[config.mk]
export PLATFORM = ihp-sg13g2
export DESIGN_NAME = multicycle_control
export DESIGN_NICKNAME = d
export VERILOG_FILES = /design/src/rtl/multicycle_control.sv
export SDC_FILE = /design/constraint.sdc
export NUM_CORES = 1
export LEC_CHECK = 0
export ABC_AREA = 1
export BUFFER_PORTS_ARGS = -buffer_cell sg13g2_buf_2
export CORE_AREA = 17 17 80 83
export DETAILED_ROUTE_END_ITERATION = 8
export DIE_AREA = 0 0 97 100
export PLACE_DENSITY = 0.51
export SLEW_MARGIN = 20
export SYNTH_ARGS = -nofsm -noshare
export SYNTH_HDL_FRONTEND = slang
export SYNTH_SLANG_ARGS = --single-unit
[constraint.sdc]
create_clock -name clk -period 0.8 [get_ports clk]
set_input_delay 0 -clock clk [delete_from_list [all_inputs] [get_ports clk]]
set_output_delay 0 -clock clk [all_outputs]
set_load 0.02 [all_outputs]
[src/rtl/multicycle_control.sv]
// Multicycle MIPS-style main control unit.
// Moore FSM sequencing fetch, decode, execute, memory and writeback.
module multicycle_control (
  input  logic       clk,
  input  logic       reset_n,
  input  logic [5:0] op,
  input  logic       mem_ready,
  output logic       PCWrite,
  output logic       PCWriteCond,
  output logic       IorD,
  output logic       MemRead,
  output logic       MemWrite,
  output logic       MemtoReg,
  output logic       IRWrite,
  output logic       RegWrite,
  output logic       RegDst,
  output logic       ALUSrcA,
  output logic       instr_done,
  output logic       illegal_op,
  output logic [1:0] PCSource,
  output logic [1:0] ALUSrcB,
  output logic [1:0] ALUOp,
  output logic [3:0] state
);

  typedef enum logic [3:0] {
    S_FETCH  = 4'd0,
    S_DECODE = 4'd1,
    S_MEMADR = 4'd2,
    S_MEMRD  = 4'd3,
    S_MEMWB  = 4'd4,
    S_MEMWR  = 4'd5,
    S_EXEC   = 4'd6,
    S_RWB    = 4'd7,
    S_BRANCH = 4'd8,
    S_JUMP   = 4'd9,
    S_ADDIEX = 4'd10,
    S_ANDIEX = 4'd11,
    S_IMMWB  = 4'd12
  } st_e;

  st_e state_q;
  st_e state_d;

  logic is_lw;
  logic is_sw;
  logic is_rt;
  logic is_beq;
  logic is_j;
  logic is_addi;
  logic is_andi;

  assign is_lw   = (op == 6'b100011);
  assign is_sw   = (op == 6'b101011);
  assign is_rt   = (op == 6'b000000);
  assign is_beq  = (op == 6'b000100);
  assign is_j    = (op == 6'b000010);
  assign is_addi = (op == 6'b001000);
  assign is_andi = (op == 6'b001100);

  assign state = state_q;

  // State register; reset forces FETCH without waiting for a clock.
  always_ff @(posedge clk or negedge reset_n) begin
    if (!reset_n) state_q <= S_FETCH;
    else          state_q <= state_d;
  end

  // Next-state and output decode; everything is held low during reset.
  always_comb begin
    state_d     = S_FETCH;
    PCWrite     = 1'b0;
    PCWriteCond = 1'b0;
    IorD        = 1'b0;
    MemRead     = 1'b0;
    MemWrite    = 1'b0;
    MemtoReg    = 1'b0;
    IRWrite     = 1'b0;
    RegWrite    = 1'b0;
    RegDst      = 1'b0;
    ALUSrcA     = 1'b0;
    instr_done  = 1'b0;
    illegal_op  = 1'b0;
    PCSource    = 2'b00;
    ALUSrcB     = 2'b00;
    ALUOp       = 2'b00;
    if (reset_n) begin
      case (state_q)
        S_FETCH: begin
          MemRead = 1'b1;
          ALUSrcB = 2'b01;
          PCWrite = mem_ready;
          IRWrite = mem_ready;
          state_d = mem_ready ? S_DECODE : S_FETCH;
        end
        S_DECODE: begin
          ALUSrcB = 2'b11;
          unique case (1'b1)
            is_lw, is_sw: state_d = S_MEMADR;
            is_rt:        state_d = S_EXEC;
            is_beq:       state_d = S_BRANCH;
            is_j:         state_d = S_JUMP;
            is_addi:      state_d = S_ADDIEX;
            is_andi:      state_d = S_ANDIEX;
            default: begin
              state_d    = S_FETCH;
              illegal_op = 1'b1;
            end
          endcase
        end
        S_MEMADR: begin
          ALUSrcA = 1'b1;
          ALUSrcB = 2'b10;
          state_d = is_lw ? S_MEMRD : S_MEMWR;
        end
        S_MEMRD: begin
          MemRead = 1'b1;
          IorD    = 1'b1;
          state_d = mem_ready ? S_MEMWB : S_MEMRD;
        end
        S_MEMWB: begin
          RegWrite   = 1'b1;
          MemtoReg   = 1'b1;
          instr_done = 1'b1;
        end
        S_MEMWR: begin
          MemWrite   = 1'b1;
          IorD       = 1'b1;
          instr_done = mem_ready;
          state_d    = mem_ready ? S_FETCH : S_MEMWR;
        end
        S_EXEC: begin
          ALUSrcA = 1'b1;
          ALUOp   = 2'b10;
          state_d = S_RWB;
        end
        S_RWB: begin
          RegWrite   = 1'b1;
          RegDst     = 1'b1;
          instr_done = 1'b1;
        end
        S_BRANCH: begin
          ALUSrcA     = 1'b1;
          ALUOp       = 2'b01;
          PCWriteCond = 1'b1;
          PCSource    = 2'b01;
          instr_done  = 1'b1;
        end
        S_JUMP: begin
          PCWrite    = 1'b1;
          PCSource   = 2'b10;
          instr_done = 1'b1;
        end
        S_ADDIEX: begin
          ALUSrcA = 1'b1;
          ALUSrcB = 2'b10;
          state_d = S_IMMWB;
        end
        S_ANDIEX: begin
          ALUSrcA = 1'b1;
          ALUSrcB = 2'b10;
          ALUOp   = 2'b11;
          state_d = S_IMMWB;
        end
        S_IMMWB: begin
          RegWrite   = 1'b1;
          instr_done = 1'b1;
        end
        default: state_d = S_FETCH;
      endcase
    end
  end

endmodule

==> impl_metrics.tcl <==
set metrics [dict create \
    cts_made_buffers 3 \
    grt_pass1_wl_mm 5.464 \
    holdWs_ns 0.1373 \
    min_path_type "in2reg" \
    rsz0062_at_grt "yes" \
    instances_no_fill 186 \
    ioPinCount 31 \
    finClkSkew_ns 0.001860 \
    irDropWorstVdd_v 0.003826 \
    setup_viol 22 \
    fin_ws_ns -0.1656 \
    vias 917 \
    cts_hold_buf 0 \
    design_area_sq_um 1980 \
    place.port_buffers 30 \
    layout.nets 196 \
    ys_warn_count 1 \
    fanout_violations 0 \
    cp.required_ns 0.80 \
    area_delta_synth_final_pct 86.50 \
    cp-end-kind "output pin" \
    netlist.area_leader.share_pct 18.46 \
    crit_type "reg2out" \
    antenna_left 0 \
    fp.dieH_microns 100 \
    drtPass1Iterations 4 \
    worst-r2r-cell-count 10 \
    grt_max_degree 9 \
    gp_congestion 0.5038 \
    final_cell_mix "buf_2, buf_1, nor2_2, nand2_2, nand3_1" \
    netlist_area_sq_um 1061 \
    timing.fmax_ghz 1.036 \
    finalCritPeriodShare_pct 120.7 \
    place_hpwl_mm 2.560 \
    syn_area_per_cell_sq_um 10.21 \
    synth_largest_area_cell "dfrbpq_1" \
    largest_reg_flops 4 \
    taps 0 \
    r2r_setup_slack_ns -0.16 \
    h-tree-depth 1 \
    grt-ovfl-total 0 \
    min_from "op[2]" \
    fp-row-count 16 \
    outcome "finished with violations" \
    placed_cell_area_sq_um 1486 \
    holdPathEnd "state[0]" \
    wl_mm 3.644 \
    tritoncts "done" \
    die_w_microns 97 \
    synthDistinctLibCells 21 \
    rr_startpoint "state[1]" \
    clk_pin_slew_worst_paths_ns 0.03 \
    dp_cells 153 \
    initialDrtViolationCount 63 \
    cellLeakagePower_uw 0.1240 \
    core_sq_um 3774 \
    drive_above_1_share_pct 55.38 \
    antenna_found_initial 0 \
    min_period_ns 0.9656 \
    cp-start-kind "flip-flop" \
    clk_latency_ns 0.14 \
    cts-root-buf "buf_2" \
    worst_pin_slew_ns 0.2074 \
    synthTopCellsByArea "dfrbpq_1, nand2_1, nand3_1" \
    r2r-end "state[0]" \
    cap_violations 0 \
    netlist_instances 104 \
    fp.dieArea_sq_um 9700 \
    drc 0 \
    final-max-slew-violation-count 0 \
    grt_use_total_pct 5.137 \
    cp_max_fo 6 \
    slew-limit-headroom_pct 91.73 \
    ys_ff_latch 4 \
    synth_nets 113 \
    finalHoldViolCount 0 \
    crit_arrival_ns 0.97 \
    utilization_pct 52.45 \
    viasPerCell 4.930 \
    ys_seq_area_share_pct 18.46 \
    violations "setup timing" \
    antenna_cells 0 \
    final_common_cell "buf_2" \
    clkSinkCount 4 \
    avgRoutedWirePerCell_microns 19.59 \
    grt_pass1_vias 895 \
    p_per_area_nw_per_um2 298.7 \
    initial_core_util_pct 28.13 \
    clockBufferDepth 2 \
    holdPathStages 5 \
]
[area by class of cell]
| type | instances | area, sq um |
|---|---|---|
| Clock buffer | 4 | 34.47 |
| Fill cell | 251 | 1794 |
| Inverter | 16 | 121.6 |
| Multi-Input combinational cell | 83 | 834.6 |
| Sequential cell | 4 | 203.2 |
| Timing Repair Buffer | 79 | 785.6 |
[per-stage QoR]
step	setup WS, ns	setup TNS [ns]	power, uW
6_report	-0.1656	-2.544	591.4
2_1_floorplan	-0.03817	-0.03817	353.3
5_1_grt	-0.2401	-3.787	612.6
3_3_place_gp	-0.05382	-0.4397	413.2
4_1_cts	-0.1303	-1.776	572.1
3_5_place_dp	-0.04705	-0.3927	414.7
[power breakdown]
group	internal [uW]	switching (uW)	total, uW
Combinational	77.8	87.6	165
Clock	87.2	56.8	144
Sequential	277	4.47	282
Total	442	149	591
[how the worst max path moves through the flow]
stage              from        to  cells past startpoint
3_5_place_dp   state[3]   ALUSrcA                      5
4_1_cts        state[3]   PCWrite                      6
5_1_grt        state[1]  RegWrite                      6
2_1_floorplan  state[3]   PCWrite                      5
6_report       state[1]  RegWrite                      6
3_3_place_gp   state[3]  state[2]                      6
[timing repair]
| action | CTS | global route |
|---|---|---|
| gates resized for setup | 31 | 20 |
| endpoints found under the setup margin | 22 | 22 |
| pin swaps | 20 | 19 |
| cloned | 0 | 0 |
| setup buffers | 20 | 12 |
[critical path: stages (launching register included)]
cell	delay, ns
dfrbpq_2	0.23
nand2_2	0.10
inv_2	0.05
a21o_1	0.11
nand3_1	0.14
inv_1	0.09
buf_8	0.09
[cells in the mapped netlist, drive strengths merged]
cell,instances
a21o,1
a21oi,5
buf,1
dfrbpq,4
inv,16
nand2,25
nand2b,4
nand3,12
nand4,1
nor2,22
nor2b,4
nor3,5
o21ai,2
or2,2
[layer usage]
metal   track usage [%]  routed length [microns]  up-vias
Metal5                0                        0        -
Metal3            6.381                     1390       26
Metal2            15.61                     2133      397
Metal4                0                      120        0
Metal1                -                        -      494
[cells by family after synthesis]
logic type,count (synthesis),synth area share [%]
simple gates,75,62.74
compound gates,8,7.692
buf+inv,17,11.11
flops,4,18.46
(Power assumes the default switching activity.)
